This run uses the ASAP7 PDK with modified .lib files. The gates' delay, capacitance and power values were changed, so the results differ from those of the original ASAP7. The other PDK files (.lef, .gds, wire RC) are unchanged.

`config.mk`:
```
export PLATFORM = asap7
export DESIGN_NAME = bcd_scan_counter
export DESIGN_NICKNAME = d
export VERILOG_FILES = /design/src/rtl/bcd_scan_counter.sv
export SDC_FILE = /design/constraint.sdc
export NUM_CORES = 1
export LEC_CHECK = 0
export ABC_CLOCK_PERIOD_IN_PS = 660
export BC_NLDM_LIB_FILES = /design/modified/asap7sc7p5t_AO_RVT_FF_nldm_211120.lib /design/modified/asap7sc7p5t_INVBUF_RVT_FF_nldm_220122.lib /design/modified/asap7sc7p5t_OA_RVT_FF_nldm_211120.lib /design/modified/asap7sc7p5t_SIMPLE_RVT_FF_nldm_211120.lib /design/modified/asap7sc7p5t_SEQ_RVT_FF_nldm_220123.lib
export BUFFER_PORTS_ARGS = -buffer_cell BUFx3_ASAP7_75t_R
export CAP_MARGIN = 5
export CORE_UTILIZATION = 30
export CORNER = BC
export DETAILED_ROUTE_END_ITERATION = 7
export HOLD_SLACK_MARGIN = 3.0
export SLEW_MARGIN = 30
export SYNTH_ARGS = -nofsm -noshare
export SYNTH_HDL_FRONTEND = slang
export SYNTH_SLANG_ARGS = --single-unit
```
`constraint.sdc`:
```
# times in ps, capacitances in fF
create_clock -name clk -period 660 [get_ports clk]
set_input_delay 66 -clock clk [delete_from_list [all_inputs] [get_ports clk]]
set_output_delay 66 -clock clk [all_outputs]
set_load 2 [all_outputs]
```
`src/rtl/bcd_scan_counter.sv`:
```
// ---------------------------------------------------------------------------
// bcd_scan_counter
//
// Multi-digit BCD up/down counter with parallel load and wrap carry, plus a
// time-multiplexed seven-segment scan driver that shares one segment bus
// across DIGITS digits with per-digit active-low anode selects.
//
// Parameters:
//   DIGITS    number of BCD digits (1..8)
//   SCAN_DIV  clk cycles each digit is shown before the scan advances (>= 2)
//
// Ports:
//   clk    system clock, rising edge
//   rst    asynchronous active-low reset
//   en     count enable, one step per cycle while high
//   load   synchronous parallel load of din (wins over en)
//   up_dn  1 = count up, 0 = count down
//   din    load value, nibble 0 is the least significant digit
//   count  current BCD value (registered)
//   carry  one-cycle pulse after a wrap in either direction (registered)
//   seg    active-low segments {g,f,e,d,c,b,a} (registered)
//   an     active-low one-hot digit select (registered)
//
// Optional build macro:
//   BCD_SCAN_LEADING_ZERO_BLANK_EN  blank digits above the most significant
//                                   nonzero digit; digit 0 is never blanked.
// ---------------------------------------------------------------------------
module bcd_scan_counter #(
   parameter int DIGITS   = 4,
   parameter int SCAN_DIV = 1000
) (
   input  logic                clk,
   input  logic                rst,
   input  logic                en,
   input  logic                load,
   input  logic                up_dn,
   input  logic [4*DIGITS-1:0] din,
   output logic [4*DIGITS-1:0] count,
   output logic                carry,
   output logic [6:0]          seg,
   output logic [DIGITS-1:0]   an
);

   localparam int DIV_W = (SCAN_DIV > 1) ? $clog2(SCAN_DIV) : 1;
   localparam int IDX_W = (DIGITS > 1) ? $clog2(DIGITS) : 1;
   localparam logic [DIV_W-1:0] DIV_LAST = DIV_W'(SCAN_DIV - 1);
   localparam logic [IDX_W-1:0] IDX_LAST = IDX_W'(DIGITS - 1);
   localparam logic [6:0] SEG_BLANK = 7'b1111111;
   localparam logic [6:0] SEG_ZERO  = 7'b1000000;

   logic [4*DIGITS-1:0] count_next;
   logic                carry_next;
   logic                ripple;

   logic [DIV_W-1:0]    div_cnt;
   logic [DIV_W-1:0]    div_next;
   logic [IDX_W-1:0]    idx;
   logic [IDX_W-1:0]    idx_next;

   logic [3:0]          sel_digit;
   logic [DIGITS-1:0]   blank;
   logic [6:0]          seg_next;
   logic [DIGITS-1:0]   an_next;

   // Active-low glyph table, bit order {g,f,e,d,c,b,a}. Non-BCD codes can
   // never reach here, they decode to blank only for completeness.
   function automatic logic [6:0] glyph(input logic [3:0] d);
      logic [6:0] g;
      case (d)
         4'd0:    g = 7'b1000000;
         4'd1:    g = 7'b1111001;
         4'd2:    g = 7'b0100100;
         4'd3:    g = 7'b0110000;
         4'd4:    g = 7'b0011001;
         4'd5:    g = 7'b0010010;
         4'd6:    g = 7'b0000010;
         4'd7:    g = 7'b1111000;
         4'd8:    g = 7'b0000000;
         4'd9:    g = 7'b0011000;
         default: g = SEG_BLANK;
      endcase
      return g;
   endfunction

   // Next count. Load clamps each nibble to 9 so count can never hold a
   // non-BCD digit. When counting, 'ripple' carries the increment/borrow
   // upward through the digits in the same cycle; if it survives past the
   // top digit the whole counter wrapped and carry fires next cycle.
   always_comb begin
      count_next = count;
      carry_next = 1'b0;
      ripple     = 1'b1;
      if (load) begin
         for (int i = 0; i < DIGITS; i++) begin
            count_next[4*i +: 4] = (din[4*i +: 4] > 4'd9) ? 4'd9 : din[4*i +: 4];
         end
      end else if (en) begin
         for (int i = 0; i < DIGITS; i++) begin
            if (ripple) begin
               if (up_dn) begin
                  if (count[4*i +: 4] == 4'd9) begin
                     count_next[4*i +: 4] = 4'd0;
                  end else begin
                     count_next[4*i +: 4] = count[4*i +: 4] + 4'd1;
                     ripple = 1'b0;
                  end
               end else begin
                  if (count[4*i +: 4] == 4'd0) begin
                     count_next[4*i +: 4] = 4'd9;
                  end else begin
                     count_next[4*i +: 4] = count[4*i +: 4] - 4'd1;
                     ripple = 1'b0;
                  end
               end
            end
         end
         carry_next = ripple;
      end
   end

   // Scan divider and digit index. The divider free-runs regardless of
   // en/load; the index advances once per divider wrap.
   always_comb begin
      div_next = div_cnt + 1'b1;
      idx_next = idx;
      if (div_cnt == DIV_LAST) begin
         div_next = '0;
         idx_next = (idx == IDX_LAST) ? '0 : idx + 1'b1;
      end
   end

   // Leading-zero detection: scanning from the top digit down, a digit is
   // blank while every digit at or above it is zero. Digit 0 is excluded so
   // a value of zero still shows a single "0".
`ifdef BCD_SCAN_LEADING_ZERO_BLANK_EN
   logic upper_zero;

   always_comb begin
      blank      = '0;
      upper_zero = 1'b1;
      for (int i = DIGITS - 1; i >= 1; i--) begin
         upper_zero = upper_zero && (count[4*i +: 4] == 4'd0);
         blank[i]   = upper_zero;
      end
   end
`else
   assign blank = '0;
`endif

   // Segment and anode decode use the next-state index so that the
   // registered seg and an always refer to the same digit. The digit value
   // comes from the current count register, which is why seg trails a count
   // change by one cycle.
   assign sel_digit = count[4*idx_next +: 4];
   assign seg_next  = blank[idx_next] ? SEG_BLANK : glyph(sel_digit);
   assign an_next   = ~(DIGITS'(1) << idx_next);

   // State and output registers.
   always_ff @(posedge clk or negedge rst) begin
      if (!rst) begin
         count   <= '0;
         carry   <= 1'b0;
         div_cnt <= '0;
         idx     <= '0;
         an      <= ~DIGITS'(1);
         seg     <= SEG_ZERO;
      end else begin
         count   <= count_next;
         carry   <= carry_next;
         div_cnt <= div_next;
         idx     <= idx_next;
         an      <= an_next;
         seg     <= seg_next;
      end
   end

endmodule
```
`asap7_excerpts/config.mk`:
```
# Excerpt of asap7/config.mk
# The design's config.mk overrides what is set with ?=.
export DONT_USE_CELLS          = *x1p*_ASAP7* *xp*_ASAP7*
export DONT_USE_CELLS          += SDF* ICG*
export PLACE_DENSITY ?= 0.60
export MIN_ROUTING_LAYER       ?= M2
export MIN_CLK_ROUTING_LAYER   ?= M4
export MAX_ROUTING_LAYER       ?= M7
```
`asap7_excerpts/tech.lef`:
```
# Excerpt of asap7/lef/asap7_tech_1x_201209.lef
LAYER M2
  TYPE ROUTING ;
  DIRECTION HORIZONTAL ;
  WIDTH 0.018 ;
  PITCH 0.045 0.036 ;
END M2
LAYER M3
  TYPE ROUTING ;
  DIRECTION VERTICAL ;
  PITCH 0.036 ;
  WIDTH 0.018 ;
END M3
LAYER M4
  TYPE ROUTING ;
  DIRECTION HORIZONTAL ;
  PITCH 0.048 ;
  WIDTH 0.024 ;
END M4
LAYER M5
  TYPE ROUTING ;
  DIRECTION VERTICAL ;
  PITCH 0.048 ;
  WIDTH 0.024 ;
END M5
LAYER M6
  TYPE ROUTING ;
  DIRECTION HORIZONTAL ;
  PITCH 0.064 ;
  WIDTH 0.032 ;
END M6
LAYER M7
  TYPE ROUTING ;
  DIRECTION VERTICAL ;
  PITCH 0.064 ;
  WIDTH 0.032 ;
  TYPE ROUTING ;
  DIRECTION VERTICAL ;
END M7
# Excerpt of asap7/lef/asap7sc7p5t_28_R_1x_220121a.lef
SITE asap7sc7p5t
  CLASS CORE ;
  SIZE 0.054 BY 0.270 ;
END asap7sc7p5t
```
`asap7_excerpts/setRC.tcl`:
```
# Excerpt of asap7/setRC.tcl
# Resistance in kohm and capacitance in fF, per um of wire. Final timing uses extracted values instead.
set_layer_rc -layer M2 -resistance 4.62311E-02 -capacitance 1.84542E-01
set_layer_rc -layer M3 -resistance 3.63251E-02 -capacitance 1.53955E-01
set_layer_rc -layer M4 -resistance 2.03083E-02 -capacitance 1.89434E-01
set_layer_rc -layer M5 -resistance 1.93005E-02 -capacitance 1.71593E-01
set_layer_rc -layer M6 -resistance 1.18619E-02 -capacitance 1.76146E-01
set_layer_rc -layer M7 -resistance 1.25311E-02 -capacitance 1.47030E-01
set_wire_rc -signal -resistance 3.23151E-02 -capacitance 1.73323E-01
set_wire_rc -clock -resistance 5.13971E-02 -capacitance 1.44549E-01
```
`asap7_excerpts/modified/cells.lib`:
```
/* modified .lib: these are not the original PDK's values */
/* An excerpt, not the whole library; the values are the modified ones that the flow read. Cells:
   for some kinds of gate, the type with the most total area after synthesis (run 1). It also covers
   part of the worst setup path after synthesis (run 1). Delay tables are given for some arcs of
   that path, cut to the rows and columns near its slews and loads. Where several tables fit an
   arc's edges, the slowest sets its delay; tables that set no delay on this path are left out.
   Further tables are examples, with their first few index points only. Units and nominal
   conditions, the same in each file, are given once. Everything else is left out. */
/* /design/modified/asap7sc7p5t_AO_RVT_FF_nldm_211120.lib (modified) */
library (asap7sc7p5t_AO_RVT_FF_nldm_211120) {
  delay_model : table_lookup;
  capacitive_load_unit (1,ff);
  leakage_power_unit : "1pW";
  time_unit : "1ps";
  voltage_unit : "1V";
  nom_voltage : 0.77;
  lu_table_template (delay_template_7x7_x1) {
    variable_1 : input_net_transition;
    variable_2 : total_output_net_capacitance;
  }
  power_lut_template (power_template_7x7_x1) {
    variable_1 : input_transition_time;
    variable_2 : total_output_net_capacitance;
  }
  cell (AO21x1_ASAP7_75t_R) {
    area : 0.08748;
    leakage_power () {
      value : 100.058;
    }
    pin (Y) {
      direction : output;
      function : "(A1 * A2) + (B)";
      timing () {
        related_pin : "A1";
        timing_sense : positive_unate;
        timing_type : combinational;
        cell_rise (delay_template_7x7_x1) {
          index_1 ("5, 10");
          index_2 ("0.72, 1.44, 2.88");
          values ( \
            "11.5672, 13.7011, 17.5232", \
            "12.3908, 14.5282, 18.3452" \
          );
        }
      }
      internal_power () {
        related_pin : "B";
        when : "(!A1 * !A2)";
        rise_power (power_template_7x7_x1) {
          index_1 ("5, 10, 20");
          index_2 ("0.72, 1.44, 2.88");
          values ( \
            "0.254109, 0.266063, 0.27643", \
            "0.241907, 0.251744, 0.262475", \
            "0.234763, 0.24368, 0.255012" \
          );
        }
      }
    }
    pin (A1) {
      direction : input;
      capacitance : 0.620008;
    }
    pin (A2) {
      direction : input;
      capacitance : 0.634173;
    }
    pin (B) {
      direction : input;
      capacitance : 0.634463;
    }
  }
}
/* /design/modified/asap7sc7p5t_INVBUF_RVT_FF_nldm_220122.lib (modified) */
library (asap7sc7p5t_INVBUF_RVT_FF_nldm_211120) {
  lu_table_template (delay_template_7x7_x1) {
    variable_1 : input_net_transition;
    variable_2 : total_output_net_capacitance;
  }
  cell (BUFx2_ASAP7_75t_R) {
    area : 0.0729;
    leakage_power () {
      value : 125.249;
    }
    pin (Y) {
      direction : output;
      function : "A";
    }
    pin (A) {
      direction : input;
      capacitance : 0.478945;
    }
  }
  cell (BUFx3_ASAP7_75t_R) {
    area : 0.08748;
    pin (Y) {
      direction : output;
      function : "A";
      timing () {
        related_pin : "A";
        timing_sense : positive_unate;
        timing_type : combinational;
        cell_fall (delay_template_7x7_x1) {
          index_1 ("5, 10, 20");
          index_2 ("2.88, 5.76, 11.52");
          values ( \
            "14.0614, 16.8321, 21.7258", \
            "15.7088, 18.4726, 23.3682", \
            "18.8509, 21.6199, 26.5286" \
          );
        }
      }
    }
    pin (A) {
      direction : input;
      capacitance : 0.575616;
    }
  }
  cell (INVx1_ASAP7_75t_R) {
    area : 0.04374;
    leakage_power () {
      value : 46.315;
    }
    pin (Y) {
      direction : output;
      function : "!A";
    }
    pin (A) {
      direction : input;
      capacitance : 0.683716;
    }
  }
  cell (INVx4_ASAP7_75t_R) {
    area : 0.08748;
    pin (Y) {
      direction : output;
      function : "!A";
      timing () {
        related_pin : "A";
        timing_sense : negative_unate;
        timing_type : combinational;
        cell_rise (delay_template_7x7_x1) {
          index_1 ("10, 20");
          index_2 ("2.88, 5.76");
          values ( \
            "7.20154, 9.78809", \
            "9.45488, 12.8359" \
          );
        }
      }
    }
    pin (A) {
      direction : input;
      capacitance : 2.5933;
    }
  }
}
/* /design/modified/asap7sc7p5t_OA_RVT_FF_nldm_211120.lib (modified) */
library (asap7sc7p5t_OA_RVT_FF_nldm_211120) {
  lu_table_template (delay_template_7x7_x1) {
    variable_1 : input_net_transition;
    variable_2 : total_output_net_capacitance;
  }
  cell (OA21x2_ASAP7_75t_R) {
    area : 0.10206;
    leakage_power () {
      value : 138.52;
    }
    pin (Y) {
      direction : output;
      function : "(A1 * B) + (A2 * B)";
    }
    pin (A1) {
      direction : input;
      capacitance : 0.69256;
    }
    pin (A2) {
      direction : input;
      capacitance : 0.726309;
    }
    pin (B) {
      direction : input;
      capacitance : 0.71268;
    }
  }
  cell (OA222x2_ASAP7_75t_R) {
    area : 0.17496;
    pin (Y) {
      direction : output;
      function : "(A1 * B1 * C1) + (A1 * B1 * C2) + (A1 * B2 * C1) + (A1 * B2 * C2) + (A2 * B1 * C1) + (A2 * B1 * C2) + (A2 * B2 * C1) + (A2 * B2 * C2)";
      timing () {
        related_pin : "B1";
        timing_sense : positive_unate;
        timing_type : combinational;
        when : "(!A1 * A2 * !B2 * !C1 * C2)";
        cell_rise (delay_template_7x7_x1) {
          index_1 ("5, 10, 20");
          index_2 ("1.44, 2.88, 5.76");
          values ( \
            "26.6801, 29.9601, 35.3265", \
            "27.7152, 31.0091, 36.366", \
            "29.8022, 33.0848, 38.4481" \
          );
        }
      }
    }
    pin (A1) {
      direction : input;
      capacitance : 0.73119;
    }
    pin (A2) {
      direction : input;
      capacitance : 0.682484;
    }
    pin (B1) {
      direction : input;
      capacitance : 0.681103;
    }
    pin (B2) {
      direction : input;
      capacitance : 0.63009;
    }
    pin (C1) {
      direction : input;
      capacitance : 0.685035;
    }
    pin (C2) {
      direction : input;
      capacitance : 0.647639;
    }
  }
}
/* /design/modified/asap7sc7p5t_SIMPLE_RVT_FF_nldm_211120.lib (modified) */
library (asap7sc7p5t_SIMPLE_RVT_FF_nldm_250407) {
  lu_table_template (delay_template_7x7) {
    variable_1 : input_net_transition;
    variable_2 : total_output_net_capacitance;
  }
  power_lut_template (power_template_7x7) {
    variable_1 : input_transition_time;
    variable_2 : total_output_net_capacitance;
  }
  cell (AND3x1_ASAP7_75t_R) {
    area : 0.08748;
    cell_leakage_power : 112.844;
    leakage_power () {
      value : 112.844;
    }
    pin (Y) {
      direction : output;
      function : "(A * B * C)";
      internal_power () {
        related_pin : "C";
        rise_power (power_template_7x7) {
          index_1 ("5, 10, 20");
          index_2 ("0.72, 1.44");
          values ( \
            "0.438171, 0.45007", \
            "0.425251, 0.437022", \
            "0.413263, 0.420964" \
          );
        }
      }
    }
    pin (A) {
      direction : input;
      capacitance : 0.659855;
    }
    pin (B) {
      direction : input;
      capacitance : 0.618571;
    }
    pin (C) {
      direction : input;
      capacitance : 0.651871;
    }
  }
  cell (AND4x2_ASAP7_75t_R) {
    area : 0.11664;
    pin (Y) {
      direction : output;
      function : "(A * B * C * D)";
      timing () {
        related_pin : "D";
        timing_sense : positive_unate;
        timing_type : combinational;
        cell_rise (delay_template_7x7) {
          index_1 ("10, 20");
          index_2 ("1.44, 2.88, 5.76");
          values ( \
            "45.7562, 51.3201, 60.3731", \
            "47.5369, 53.0944, 62.1442" \
          );
        }
      }
    }
    pin (A) {
      direction : input;
      capacitance : 0.663416;
    }
    pin (B) {
      direction : input;
      capacitance : 0.619778;
    }
    pin (C) {
      direction : input;
      capacitance : 0.617481;
    }
    pin (D) {
      direction : input;
      capacitance : 0.635389;
    }
  }
  cell (NAND2x1_ASAP7_75t_R) {
    area : 0.08748;
    cell_leakage_power : 125.599;
    leakage_power () {
      value : 125.599;
    }
    pin (Y) {
      direction : output;
      function : "(!A) + (!B)";
      timing () {
        related_pin : "A";
        timing_sense : negative_unate;
        timing_type : combinational;
        cell_rise (delay_template_7x7) {
          index_1 ("5, 10");
          index_2 ("0.72, 1.44, 2.88");
          values ( \
            "9.84877, 12.3916, 17.3346", \
            "11.9304, 14.4884, 19.465" \
          );
        }
      }
    }
    pin (A) {
      direction : input;
      capacitance : 0.927923;
    }
    pin (B) {
      direction : input;
      capacitance : 0.929273;
    }
  }
  cell (NOR2x1_ASAP7_75t_R) {
    area : 0.08748;
    cell_leakage_power : 60.0935;
    leakage_power () {
      value : 60.0935;
    }
    pin (Y) {
      direction : output;
      function : "(!A * !B)";
      timing () {
        related_pin : "A";
        timing_sense : negative_unate;
        timing_type : combinational;
        cell_rise (delay_template_7x7) {
          index_1 ("5, 10, 20");
          index_2 ("0.72, 1.44");
          values ( \
            "6.38392, 8.16131", \
            "7.53061, 9.36473", \
            "9.00791, 11.1947" \
          );
        }
      }
    }
    pin (A) {
      direction : input;
      capacitance : 0.882446;
    }
    pin (B) {
      direction : input;
      capacitance : 0.894394;
    }
  }
  cell (OR3x1_ASAP7_75t_R) {
    area : 0.08748;
    cell_leakage_power : 75.719;
    leakage_power () {
      value : 75.719;
    }
    pin (Y) {
      direction : output;
      function : "(A) + (B) + (C)";
      timing () {
        related_pin : "B";
        timing_sense : positive_unate;
        timing_type : combinational;
        cell_rise (delay_template_7x7) {
          index_1 ("10, 20, 40");
          index_2 ("0.72, 1.44, 2.88");
          values ( \
            "19.6934, 23.1302, 29.5858", \
            "23.2431, 26.7448, 33.2589", \
            "27.7949, 31.2865, 37.8102" \
          );
        }
      }
    }
    pin (A) {
      direction : input;
      capacitance : 0.53603;
    }
    pin (B) {
      direction : input;
      capacitance : 0.502813;
    }
    pin (C) {
      direction : input;
      capacitance : 0.52994;
    }
  }
  cell (TIEHIx1_ASAP7_75t_R) {
    area : 0.04374;
    cell_leakage_power : 0.916737;
    leakage_power () {
      value : 0.916737;
    }
    pin (H) {
      direction : output;
      function : "1";
    }
  }
  cell (XNOR2x1_ASAP7_75t_R) {
    area : 0.17496;
    pin (Y) {
      direction : output;
      function : "(A * B) + (!A * !B)";
      timing () {
        related_pin : "B";
        timing_sense : positive_unate;
        timing_type : combinational;
        when : "A";
        cell_fall (delay_template_7x7) {
          index_1 ("5, 10, 20");
          index_2 ("2.88, 5.76, 11.52");
          values ( \
            "26.209, 34.9967, 52.177", \
            "28.6735, 37.4791, 54.6793", \
            "33.0663, 41.9024, 59.0893" \
          );
        }
      }
    }
    pin (A) {
      direction : input;
      capacitance : 1.78209;
    }
    pin (B) {
      direction : input;
      capacitance : 1.80119;
    }
  }
  cell (XNOR2x2_ASAP7_75t_R) {
    area : 0.16038;
    cell_leakage_power : 174.432;
    leakage_power () {
      value : 174.432;
    }
    pin (Y) {
      direction : output;
      function : "(A * B) + (!A * !B)";
    }
    pin (A) {
      direction : input;
      capacitance : 1.14717;
    }
    pin (B) {
      direction : input;
      capacitance : 1.0752;
    }
  }
}
/* /design/modified/asap7sc7p5t_SEQ_RVT_FF_nldm_220123.lib (modified) */
library (asap7sc7p5t_SEQ_RVT_FF_nldm_220123) {
  lu_table_template (delay_template_7x7) {
    variable_1 : input_net_transition;
    variable_2 : total_output_net_capacitance;
  }
  power_lut_template (passive_power_template_7x1) {
    variable_1 : input_transition_time;
  }
  cell (DFFASRHQNx1_ASAP7_75t_R) {
    area : 0.37908;
    leakage_power () {
      value : 360.368;
    }
    pin (QN) {
      direction : output;
      function : "IQN";
      timing () {
        related_pin : "CLK";
        timing_sense : non_unate;
        timing_type : rising_edge;
        cell_fall (delay_template_7x7) {
          index_1 ("5, 10, 20");
          index_2 ("2.88, 5.76");
          values ( \
            "53.7701, 64.8484", \
            "55.5387, 66.6136", \
            "58.764, 69.8395" \
          );
        }
      }
    }
    pin (CLK) {
      direction : input;
      capacitance : 0.417616;
      internal_power () {
        when : "(!D * !RESETN * !SETN * !QN)";
        rise_power (passive_power_template_7x1) {
          index_1 ("5, 10");
          values ( \
            "0.56196, 0.553829" \
          );
        }
      }
    }
    pin (D) {
      direction : input;
      capacitance : 0.517446;
    }
    pin (RESETN) {
      direction : input;
      capacitance : 0.666414;
    }
    pin (SETN) {
      direction : input;
      capacitance : 0.966502;
    }
    ff (IQN,IQNN) {
      clear : "!SETN";
      clocked_on : "CLK";
      next_state : "!D";
      preset : "!RESETN";
    }
  }
}
```
(results with the modified .lib)
# Use of the excerpt's cells after synthesis (run 1)
# synth_cell_usage
cell	count	area_um2
DFFASRHQNx1	40	15.163
AO21x1	28	2.449
AND3x1	23	2.012
INVx1	38	1.662
NAND2x1	19	1.662
OA21x2	16	1.633
OR3x1	18	1.575
XNOR2x2	9	1.443
BUFx2	15	1.094
NOR2x1	11	0.962
BUFx3	2	0.175
INVx4	2	0.175
OA222x2	1	0.175
XNOR2x1	1	0.175
AND4x2	1	0.117
TIEHIx1	1	0.044
other types (26)	89	10.716
total	314	41.232

# Slew, load and delay along the worst setup path after synthesis (run 1)
# Ideal clock, no wire load.
# synth_path_start
path_type	register -> register
launch_clock_arrival_ps	0.0
# synth_arcs
cell	arc	edge_in_out	in_slew_ps	output_load_fF	arc_delay_ps	out_arrival_ps
DFFASRHQNx1	CLK to QN	rise to fall	0.0	3.39	54.0	54.0
OR3x2	C to Y	fall to fall	33.7	3.46	54.4	108.4
OR4x1	D to Y	fall to fall	25.8	0.58	46.0	154.4
BUFx3	A to Y	fall to fall	15.3	5.38	19.8	174.1
XNOR2x1	B to Y	fall to fall	12.6	4.94	36.1	210.2
AND2x4	A to Y	fall to fall	40.9	4.75	44.3	254.5
INVx4	A to Y	fall to rise	17.7	1.20	7.1	261.6
OA222x2	B1 to Y	rise to rise	7.8	2.56	29.8	291.4
OR3x1	B to Y	rise to rise	16.1	0.64	21.5	312.9
AND4x2	D to Y	rise to rise	11.1	0.52	42.4	355.3
# synth_path_end
arrival_time_ps	355.3
t_required_ps	642.3
setup_slack_ps	287.0

(results with the modified .lib)
==> metrics list, run 1 <==
* Run status: finished clean
* Count of cell types in the netlist: 42
* Number of global-route vias before repair: around 2900
- Total Die Area: around 190 um2
* Setup Skew: slightly below 3 ps
- TritonCTS built the clock tree.
- Antenna diode count: 0
- After detailed routing, the total wire length is ~830 um.
* Critical path class: reg2reg
* Total of max-cap violations: 0
- Final-layout fill cell count: between 600 and 700
- Per-cell via count in the routed design: approximately 6.5
- For this run, the register share of the synthesized area comes to 0.3678.
- DFFASRHQNx1 is the most common cell in the netlist.
- Headroom to the max-slew limit came out at 0.6242.
- Share of async-settable or async-resettable flops after synthesis: 1.000
- Number of standard cells after synthesis: 314
- The total area inside the core boundary comes to around 140 um2.
- For this run, the post-layout net count is 410.
* CTS Hold Buffers Added: 0
- The number of pins exceeding their max-slew limit in the final report was 0.
* Synthesis-to-layout area growth: 18.21%
- Floorplan die height: 13.72 um
- Period utilization: 0.6370
* Transition time of the tightest slew-check pin: 120.3 ps
- Crit path arrival time: 458 ps
- Final min period: 420.5 ps
- The design draws between 300 and 400 uW.
- Clock buffer depth: 2
* Peak Freq: 2.378 GHz
- Ratio of cells with drive above 1 in the final layout: 0.3419
- The count of final hold-check violations was 0.
- Placed cell count: ~470
- Class of the tightest hold or removal check: in2async
- In this run the remaining antenna-violating nets after routing total 0.
- The die is 13.72 um wide.
* Wire length of the first global-routing pass: about 1.4 mm
- Synthesis inferred 40 register bits.
- Total negative slack: 0 ps
- Root buffer cell: BUFx4
- Critical Path RT: 697 ps
- Mapped Avg Cell Area: 0.1313 um2
* Kind of launch point of the worst setup path: flop
- Remaining Overflow, GRT: 0
- Buffers added to address setup during post-CTS repair amount to 0.
- Summed over all cells, the static leakage comes to around 0.038 uW.
- IR analysis of the VDD net gives a maximum drop of between 1 and 1.5 mV.
* Worst skew pair latency: 43 ps
- Largest cells by area after synthesis: DFFASRHQNx1 (37%), AO21x1 (5.9%), AND3x1 (4.9%)
* Pin count of the biggest net entering global routing: 41
* Number of setup violations in the final report: 0
- The mapped netlist covers 41.23 um2.
- Average routed wire per standard cell: 1.747 um
- Power density relative to cell area: 6903 nW/um2
- Across every metal layer, demand over resource in global routing totals 0.05452.
* Total I/O pin count: 49
- Placer congestion estimate: 0.5195
- The number of gates resized after CTS was 0.
- Detailed placement ended at an HPWL of 645.7 um.
- After the first detailed-routing iteration, the DRC count stood at 118.
* Total of buffers placed on input and output ports: 48
- Most used DFF post-synth: DFFASRHQNx1
* Number of vias after detailed routing: 3083
* TritonCTS Sinks: 40
* Count of TritonRoute iterations in the first routing pass: 4
* Number of remaining DRC errors: 0
- Row generation in the floorplan step produced 43 rows.
- The finished layout holds 475 standard cells, fillers aside.
- TritonCTS buffer count: 5
- Of the post-synthesis cell area, the dominant cell type holds 0.3678.
* Clock-pin transition on the worst setup and hold timing paths: 18 ps
* Setup repair after global routing missed its margin: no
* CTS H-tree depth: 2
- STA classifies the critical path endpoint as a flop.
- For this configuration, the core starts out at a cell density of 0.3045.
- In the synthesized netlist, the cells that appear most often are DFFASRHQNx1 (40), INVx1 (38), AO21x1 (28), AND3x1 (23), NAND2x1 (19).
- For this run, the number of Yosys warnings is 1.
* Worst-path fanout max: 10
- The synthesized design spends more area on one cell type than any other, namely DFFASRHQNx1.
power breakdown:
group          internal, uW  switching (uW)
clock network          32.7            26.9
logic                  85.1            44.3
registers               136            11.8
cells by family after synthesis:
logic type	Yosys count	synth area share
buf+inv	62	0.08699
compound gates	88	0.2443
xor+xnor	16	0.06259
flops	40	0.3678
other cells	1	0.001061
simple gates	107	0.2373
critical path, stage by stage (launching register included):
cell	delay, ps
DFFASRHQNx1	61
OR3x2	56
OR4x1	74
XNOR2x1	49
INVx3	25
OA211x2	40
AO221x2	31
OR4x1	45
OA211x2	31
area by class of cell:
| class | count | area [um2] | share of cell area |
|---|---|---|---|
| Clock inverter | 2 | 0.1458 | 0.002991 |
| Timing Repair Buffer | 48 | 4.199 | 0.08615 |
| Sequential cell | 40 | 15.16 | 0.3111 |
| Clock buffer | 5 | 0.5103 | 0.01047 |
| Multi-Input combinational cell | 211 | 22.44 | 0.4604 |
| Tie cell | 40 | 1.750 | 0.03590 |
| Inverter | 43 | 2.027 | 0.04158 |
| Tap cell | 86 | 2.508 | 0.05145 |
state kept, by name, indices dropped and copies added, names as in the netlist:
name,count
count,16
div_cnt,10
seg,7
an,4
idx,2
carry,1
metrics by stage:
step	instance area (um2)	hold WS, ps	utilization	worst slack [ps]
after global placement	48.08	50.27	0.3551	250.0
after global routing	48.74	29.97	0.3599	225.6
after detailed placement	48.08	51.41	0.3551	244.9
after floorplan	42.94	36.34	-	287.0
final	48.74	29.65	0.3599	239.6
after CTS	48.74	30.91	0.3599	240.4
routing by layer:
layer | GRT usage | vias to the layer above | routed length (um)
M1 | - | 1192 | -
M2 | 0.1288 | 1716 | 339
M3 | 0.1062 | 148 | 403
M4 | 0.01727 | 27 | 63
M5 | 0.01347 | 0 | 23
M6 | 0 | 0 | 0
M7 | 0 | - | 0
layout by cell type (no fill, tap or decap), drive strengths merged:
cell       instances
AND5               1
DFFASRHQN         40
AO21              28
INV               45
OA22               1
OR2                6
AOI211             2
OR4                2
OA211             10
BUF               53
NAND3              1
OAI21              6
AO32               4
AND4               5
OA222              1
OR5                1
OA21              16
AOI221             3
XOR2               6
AO22               3
AO221              9
AND3              23
OR3               20
AOI21              4
NAND2             19
XNOR2             10
NOR2              12
TIEHI             40
AO222              1
AND2              17
path summary, 6_finish.rpt:
path                            start    endpoint  slack, ps  depth (start not counted)
max in group asynchronous         rst       an[2]        586                          1
setup reg to reg           div_cnt[0]      seg[3]        240                          8
setup / recovery           div_cnt[0]      seg[3]        240                          8
hold / removal                    rst    count[9]         30                          1
min in group clk              din[10]   count[10]         32                          2
hold reg to reg            div_cnt[0]  div_cnt[0]         47                          0
No activity file was read; power rests on OpenSTA's default activity.
==> run 2: changes to the inputs <==
--- a/config.mk
+++ b/config.mk
@@ -5,7 +5,7 @@
 export SDC_FILE = /design/constraint.sdc
 export NUM_CORES = 1
 export LEC_CHECK = 0
-export ABC_CLOCK_PERIOD_IN_PS = 660
+export ABC_CLOCK_PERIOD_IN_PS = 390
 export BC_NLDM_LIB_FILES = /design/modified/asap7sc7p5t_AO_RVT_FF_nldm_211120.lib /design/modified/asap7sc7p5t_INVBUF_RVT_FF_nldm_220122.lib /design/modified/asap7sc7p5t_OA_RVT_FF_nldm_211120.lib /design/modified/asap7sc7p5t_SIMPLE_RVT_FF_nldm_211120.lib /design/modified/asap7sc7p5t_SEQ_RVT_FF_nldm_220123.lib
 export BUFFER_PORTS_ARGS = -buffer_cell BUFx3_ASAP7_75t_R
 export CAP_MARGIN = 5
==> constraint.sdc (replaced) <==
# times in ps, capacitances in fF
create_clock -name clk -period 390 [get_ports clk]
set_input_delay 39 -clock clk [delete_from_list [all_inputs] [get_ports clk]]
set_output_delay 39 -clock clk [all_outputs]
set_load 2 [all_outputs]
(results with the modified .lib)
==> metrics list, run 2 (synthesis results as in run 1) <==
- The share of final-layout standard cells stronger than drive strength 1 was 0.3552 (+0.01326).
- Number of global-route vias before repair: 2847 (-1.5%)
- In the layout the commonest cells are BUFx3 (55), DFFASRHQNx1 (40), TIEHIx1 (40), INVx1 (38), AO21x1 (28).
- The number of placement rows is 43 (unchanged).
- Final wirelength: 857 um (+3.3%)
- The number of pins exceeding their max-slew limit in the final report came to 0 (unchanged).
* Non-filler instance count after layout: 483 (+1.7%)
- The post-DP HPWL came to 655.5 um (+1.5%).
* Total of max-cap violations: 0 (unchanged)
- The share of the clock period used by the worst path was 0.9548 (+0.3178).
- Clock-pin transition on the worst setup and hold timing paths: 16 ps (about the same)
- The detailed-route via count was 3109 (+0.84%).
* Largest regs: count: 16 flops, div_cnt: 10 flops, seg: 7 flops
- Number of nets in the layout: 417 (+1.7%)
- The worst register-to-register path begins at div_cnt[2].
- The number of nets with antenna violations after routing is 0 (unchanged).
- The maximum buffer depth of the clock tree is 2 (unchanged).
- TritonCTS Sinks: 40 (unchanged)
- Placer congestion estimate: 0.5285 (+1.7%)
- M4 wire length: 66 um (+4.8%)
- CTS H-tree depth: 2 (unchanged)
- The number of remaining DRC errors came to 0 (unchanged).
- The total grt overflow came to 0 (unchanged).
- The violation count after the first detailed-routing iteration came to 75 (-36%).
- The largest net degree at the start of global routing is 41 (unchanged).
- Total I/O pin count: 49 (unchanged)
* Floorplan die height: 13.72 um (unchanged)
- Floorplan core area: 135.4 um2 (unchanged)
* Synthesis-to-layout area growth: 20.37%
- # Post-CTS Setup Buffers: 0 (unchanged)
- Root buffer cell: BUFx4
- The max-slew headroom at the worst pin is 0.7411 (+0.1169).
- The endpoint required time on the critical path is 416 ps (-281 ps).
- Leaving out fill and tap cells, the most frequent cell in the layout is BUFx3.
* WL M3: 421 um (+4.5%)
- Kind of launch point of the worst setup path: flop
- Placed cell count: 475 (+1.5%)
- The count of final setup violators came to 0 (unchanged).
- The leakage power came to 0.03921 uW (+4.1%).
* Final instance area: 49.63 um2 (+1.8%)
- The total CTS buffers is 5 (unchanged).
- Worst-path fanout max: 5 (-5)
- The transition time at the pin with the least slew margin was 82.86 ps (-37.41 ps).
- Wire length of the first global-routing pass: 1.383 mm (+0.66%)
- Effective utilization at floorplan: 0.3045 (unchanged)
* Register-to-register setup slack: 18 ps (-222 ps)
- Per-cell via count in the routed design: 6.437 (-0.83%)
- Setup repair after global routing left no endpoint under its margin.
- Average routed wire per standard cell: 1.774 um (+1.5%)
- The post-cts resize count was 0 (unchanged).
- In this run the worst hold path is classified as in2async.
- Crit path arrival time: 398 ps (-59 ps)
* CTS Hold Buffers Added: 0 (unchanged)
- The critical path is of the reg2reg type.
* M2 Routed Length: 350 um (+3.2%)
- Setup Skew: 2.925 ps (-0.04728 ps)
- The maximum resistive drop on vdd is 2.459 mV (+110%).
- Most flop-heavy register: count
* Final worst-path setup slack: 17.61 ps (-221.9 ps)
- Post-place instance area: 48.70 um2 (+1.3%)
* Worst skew pair latency: 42 ps (about the same)
* Worst R2R End: seg[0]
- Run status: finished clean
* Pre-CTS setup slack: 23.30 ps (-221.6 ps)
* Crit end category: flop
- Total Routing Usage GR: 0.05532 (+0.0008047)
* Largest register FFs: 16 (unchanged)
- Clock tree from TritonCTS: built
- Peak Freq: 2.685 GHz (+13%)
- Antenna diode count: 0 (unchanged)
* Total of buffers placed on input and output ports: 48 (unchanged)
- Die outline width: 13.72 um (unchanged)
- Total negative slack: 0 ps (unchanged)
- The count of final hold-check violations came to 0 (unchanged).
- Worst r2r path cells: 8 (unchanged)
- The time the worst path needs with I/O delays and setup is 372.4 ps (-48.06 ps).
* Total Die Area: 188.3 um2 (unchanged)
* Power density relative to cell area: 12230 nW/um2 (+77%)
- The detailed-router iteration count before antenna repair was 4 (unchanged).
==> run 2: worst max path at each step <==
stage | slack (ps) | from | endpoint | depth (start not counted)
floorplan | 17 | div_cnt[0] | seg[0] | 9
global placement | 24 | div_cnt[2] | seg[0] | 8
detailed placement | 23 | div_cnt[2] | seg[0] | 8
CTS | 19 | div_cnt[2] | seg[0] | 8
global route | 12 | div_cnt[2] | seg[0] | 8
finish | 18 | div_cnt[2] | seg[0] | 8
==> run 2: per-stage QoR <==
stage / hold slack [ps] / utilization / total power (uW)
final: 3.089 / 0.3665 / 607.1
after CTS: 3.359 / 0.3665 / 609.1
after global routing: 3.311 / 0.3665 / 621.8
after global placement: 49.15 / 0.3596 / 475.1
after detailed placement: 49.27 / 0.3596 / 476.1
after floorplan: 9.340 / - / 426.6
==> run 2: area by class of cell <==
cell class / count / area [um2]
Clock buffer: 7 / 0.8602
Clock inverter: 1 / 0.07290
Fill cell: 700 / 85.79
Inverter: 43 / 2.027
Multi-Input combinational cell: 211 / 22.44
Sequential cell: 40 / 15.16
Tap cell: 86 / 2.508
Tie cell: 40 / 1.750
Timing Repair Buffer: 55 / 4.811
==> run 2: worst max-delay path, cell delays in order, from the launching register on <==
cell	delay, ps
DFFASRHQNx1	54
OR3x2	48
OR4x1	55
XNOR2x1	45
AND2x4	47
INVx4	8
OA222x2	31
OR3x1	23
AND4x2	43
==> run 2: layer usage <==
| metal | track usage | up-vias | part of all wire |
|---|---|---|---|
| M4 | 0.01935 | 27 | 0.077 |
| M2 | 0.1266 | 1712 | 0.41 |
| M3 | 0.1108 | 164 | 0.49 |
| M5 | 0.01217 | 0 | 0.023 |
| M7 | 0 | - | 0 |
| M6 | 0 | 0 | 0 |
| M1 | - | 1206 | - |
==> run 2: where the power goes <==
group	leakage, uW	internal (uW)	total [uW]	switching [uW]
Combinational	0.0294	145	222	76.5
Clock	0.00106	90.3	137	46.7
Sequential	0.00872	230	249	18.9
Total	0.0392	465	607	142
==> run 3: changes to the inputs <==
--- a/config.mk
+++ b/config.mk
@@ -5,6 +5,7 @@
 export SDC_FILE = /design/constraint.sdc
 export NUM_CORES = 1
 export LEC_CHECK = 0
+export ABC_AREA = 1
 export ABC_CLOCK_PERIOD_IN_PS = 390
 export BC_NLDM_LIB_FILES = /design/modified/asap7sc7p5t_AO_RVT_FF_nldm_211120.lib /design/modified/asap7sc7p5t_INVBUF_RVT_FF_nldm_220122.lib /design/modified/asap7sc7p5t_OA_RVT_FF_nldm_211120.lib /design/modified/asap7sc7p5t_SIMPLE_RVT_FF_nldm_211120.lib /design/modified/asap7sc7p5t_SEQ_RVT_FF_nldm_220123.lib
 export BUFFER_PORTS_ARGS = -buffer_cell BUFx3_ASAP7_75t_R
(results with the modified .lib)
==> metrics list, run 3 <==
- Share of the synthesized area in the top cell type: 0.3287 (-0.03905)
* Floorplan core area: 150.2 um2 (+11%)
- Total I/O pin count: 49 (unchanged)
- The number of nets in the layout is 461 (+11%).
* Max incr delay on CP: 61 ps (+6 ps)
* Mapped Avg Cell Area: 0.1292 um2 (-1.6%)
- Largest register FFs: 16 (unchanged)
* Worst-path fanout max: 15 (+10)
* Most used DFF post-synth: DFFASRHQNx1
- Antenna diode count: 0 (unchanged)
* Non-filler instance count after layout: 531 (+9.9%)
* Total Routing Usage GR: 0.05261 (-0.002711)
- The share of flip-flops with an asynchronous set or reset after synthesis came to 1.000 (unchanged).
* Post-synthesis instance area: 46.13 um2 (+12%)
* CP top delay family: simple AND/OR/NAND/NOR gates
- The library cells used most frequently in the layout, excluding fill and tap cells, are NOR2x1 (68), INVx1 (52), BUFx3 (48), DFFASRHQNx1 (40), TIEHIx1 (40).
- Largest regs: count: 16 flops, div_cnt: 10 flops, seg: 7 flops
* Run status: finished clean
- The compound-cell area share of the yosys netlist came to 0.2048 (-0.03954).
- Worst path slowest cell: DFFASRHQNx1
* Combinational family with the most area after synthesis: simple AND/OR/NAND/NOR gates
- Critical Path RT: 419 ps (+3 ps)
- Kind of launch point of the worst setup path: flop
- The detailed-router iteration count before antenna repair is 3 (-1).
- The number of sinks on the clock net came to 40 (unchanged).
- The setup TNS was 0 ps (unchanged).
* Floorplan die height: 14.40 um (+4.9%)
- The number of global-route vias before repair is 2991 (+5.1%).
* Final wirelength: 846 um (-1.3%)
- TritonCTS built the clock tree.
- The violation count after the first detailed-routing iteration was 32 (-57%).
* Largest cells by area after synthesis: DFFASRHQNx1 (33%), NOR2x1 (13%), NOR3x1 (8.0%)
* Wire length of the first global-routing pass: 1.436 mm (+3.8%)
- Class of the tightest hold or removal check: in2reg
- The cell count after placement is 521 (+9.7%).
* Per-cell via count in the routed design: 5.842 (-9.2%)
- The leakage power came to 0.03831 uW (-2.3%).
- Number of standard cells after synthesis: 357 (+14%)
- Commonest non-fill, non-tap cell in the layout: NOR2x1
- Maximum ir drop on the vdd rail: 2.495 mV (+1.4%)
- The floorplan die width is 14.40 um (+4.9%).
- Worst skew pair latency: 43 ps (about the same)
- The number of placement rows came to 45 (+4.7%).
- Pre-CTS setup slack: 92.73 ps (+69.43 ps)
- The total CTS buffers was 5 (unchanged).
- Most flop-heavy register: count
* Most area-hungry cell type in the Yosys netlist: DFFASRHQNx1
- Number of remaining DRC errors: 0 (unchanged)
- Setup repair after global routing missed its margin: no
- Total Die Area: 207.4 um2 (+10%)
- The area growth from synthesis to layout is 17.92%.
- Post-synthesis simple-gate area fraction: 0.3369 (+0.09965)
- Total of max-cap violations: 0 (unchanged)
- Clock-pin transition on the worst setup and hold timing paths: 18 ps (+2 ps)
* Root buffer cell: BUFx4
- Peak Freq: 3.314 GHz (+23%)
- The sum of buffers and inverters on the critical path is 1 (unchanged).
* Post-detailed-placement half-perimeter wirelength: 683 um (+4.2%)
- Crit path top cell by count: NOR2x1
- Final min period: 301.8 ps (-70.59 ps)
- ANT nets after route: 0 (unchanged)
- The largest net degree at the start of global routing was 41 (unchanged).
* Count of cell types in the netlist: 33 (-21%)
- The number of flip-flops and latches in the synthesized netlist is 40 (unchanged).
- The critical path is of the reg2reg type.
- Placer congestion estimate: 0.5366 (+1.5%)
- Adder and majority cell fraction of the synthesized area: 0 (unchanged)
- The starting utilization of the core area is 0.3070 (+0.002557).
* Remaining max-slew budget at the tightest pin: 0.6823 (-0.05879)
- The synthesized-area fraction occupied by xor and xnor cells is 0.03824 (-0.02435).
- Power density relative to cell area: 11150 nW/um2 (-8.8%)
- Average routed wire per standard cell: 1.593 um (-10%)
* Count of endpoints failing hold in the final timing report: 0 (unchanged)
- The share of final-layout standard cells stronger than drive strength 1 is 0.2857 (-0.06945).
- Total power: 606.6 uW (about the same)
* Final core utilization: 0.3621 (-0.004437)
- The detailed-route via count came to 3102 (-0.23%).
* Number of setup violations in the final report: 0 (unchanged)
* Transition time of the tightest slew-check pin: 101.7 ps (+18.81 ps)
- Yosys instantiated no cell more often than NOR2x1.
- The number of H-tree levels was 2 (unchanged).
- CTS resizes: 0 (unchanged)
* Crit path arrival time: 331 ps (-68 ps)
* Setup Skew: 2.947 ps (+0.02245 ps)
- The number of buffers added on ports is 48 (unchanged).
- Clock buffer depth: 2 (unchanged)
* Crit end category: flop
* Period utilization: 0.7738 (-0.1810)
- The count of yosys warnings during synthesis was 1 (unchanged).
* Final worst-path setup slack: 88.21 ps (+70.59 ps)
- Remaining Overflow, GRT: 0 (unchanged)
- Cell-by-cell listing of the critical path: NOR2x2 > INVx3 > NOR3x1 > AOI21x1 > NOR2x2 > NOR2x1 > NOR3x1 > NOR2x1 > NOR2x1 > NOR2x2 > NOR2x1 > NAND2x2
- The part of the Yosys area used for sequential elements was 0.3287 (-0.03905).
- The number of pins exceeding their max-slew limit in the final report is 0 (unchanged).
- Top cells by count, synth: NOR2x1 (68), INVx1 (52), DFFASRHQNx1 (40), AO21x1 (26), NOR3x1 (23)
==> run 3: changes by cell type after synthesis, moves of 10 or more <==
cell     delta
NOR2x1     +57
NOR3x1     +23
AND3x1     -22
AND2x2     -11
AOI21x1    +12
OR3x1      -18
OA211x2    -10
INVx1      +14
==> run 3: area by class of cell <==
cell class | instances | area, um2
Clock inverter | 3 | 0.2479
Fill cell | 771 | 95.85
Timing Repair Buffer | 50 | 4.345
Tie cell | 40 | 1.750
Multi-Input combinational cell | 239 | 26.75
Clock buffer | 5 | 0.5103
Sequential cell | 40 | 15.16
Tap cell | 90 | 2.624
Inverter | 64 | 3.003
==> run 3: where the power goes <==
part	switching [uW]	internal, uW	leakage, uW
combinational	102	143	0.0289
clock	51.9	58.6	0.000803
sequential	19.6	232	0.00863
total	173	433	0.0383
==> run 3: final timing paths <==
check / start / end / slack, ps / depth (start not counted)
setup / recovery: div_cnt[0] / seg[6] / 88 / 12
hold / removal: din[2] / count[2] / 6 / 2
setup reg to reg: div_cnt[0] / seg[6] / 88 / 12
hold reg to reg: div_cnt[0] / div_cnt[0] / 44 / 0
max in group asynchronous: rst / an[3] / 333 / 2
min in group asynchronous: rst / seg[0] / 11 / 2
==> run 3: kinds of logic (layout without fill, tap and decap cells) <==
kind of cell | after synthesis | in the layout
other | 1 | 40
buffers and inverters | 77 | 122
AOI/OAI and AO/OA | 86 | 86
xor gates and xnor gates | 11 | 11
DFF | 40 | 40
and+or+nand+nor | 142 | 142
==> run 3: routing by layer <==
metal	share of wire	track usage	routed length [um]	vias up
M2	0.41	0.1218	344	1655
M5	0.020	0.01125	17	0
M6	0	0	0	0
M7	0	0	0	-
M1	-	-	-	1260
M4	0.083	0.01838	70	27
M3	0.49	0.1042	413	160
==> run 3: repair_timing <==
item | in CTS | in global routing
hold buffers | 1 | 1
setup buffers | 0 | 0
endpoints found under the hold margin | 7 | 1
==> run 3: per-stage QoR <==
stage | hold slack (ps) | area (um2)
after floorplan | 9.340 | 47.84
after detailed placement | 47.04 | 53.49
after CTS | 4.484 | 54.33
final | 5.701 | 54.40
after global placement | 46.39 | 53.49
after global routing | 3.228 | 54.40
==> run 3: worst register-to-register path, stage delays in order (launching register included) <==
cell,delay [ps]
DFFASRHQNx1,61
NOR2x2,18
INVx3,10
NOR3x1,14
AOI21x1,38
NOR2x2,41
NOR2x1,22
NOR3x1,11
NOR2x1,17
NOR2x1,17
NOR2x2,15
NOR2x1,14
NAND2x2,10
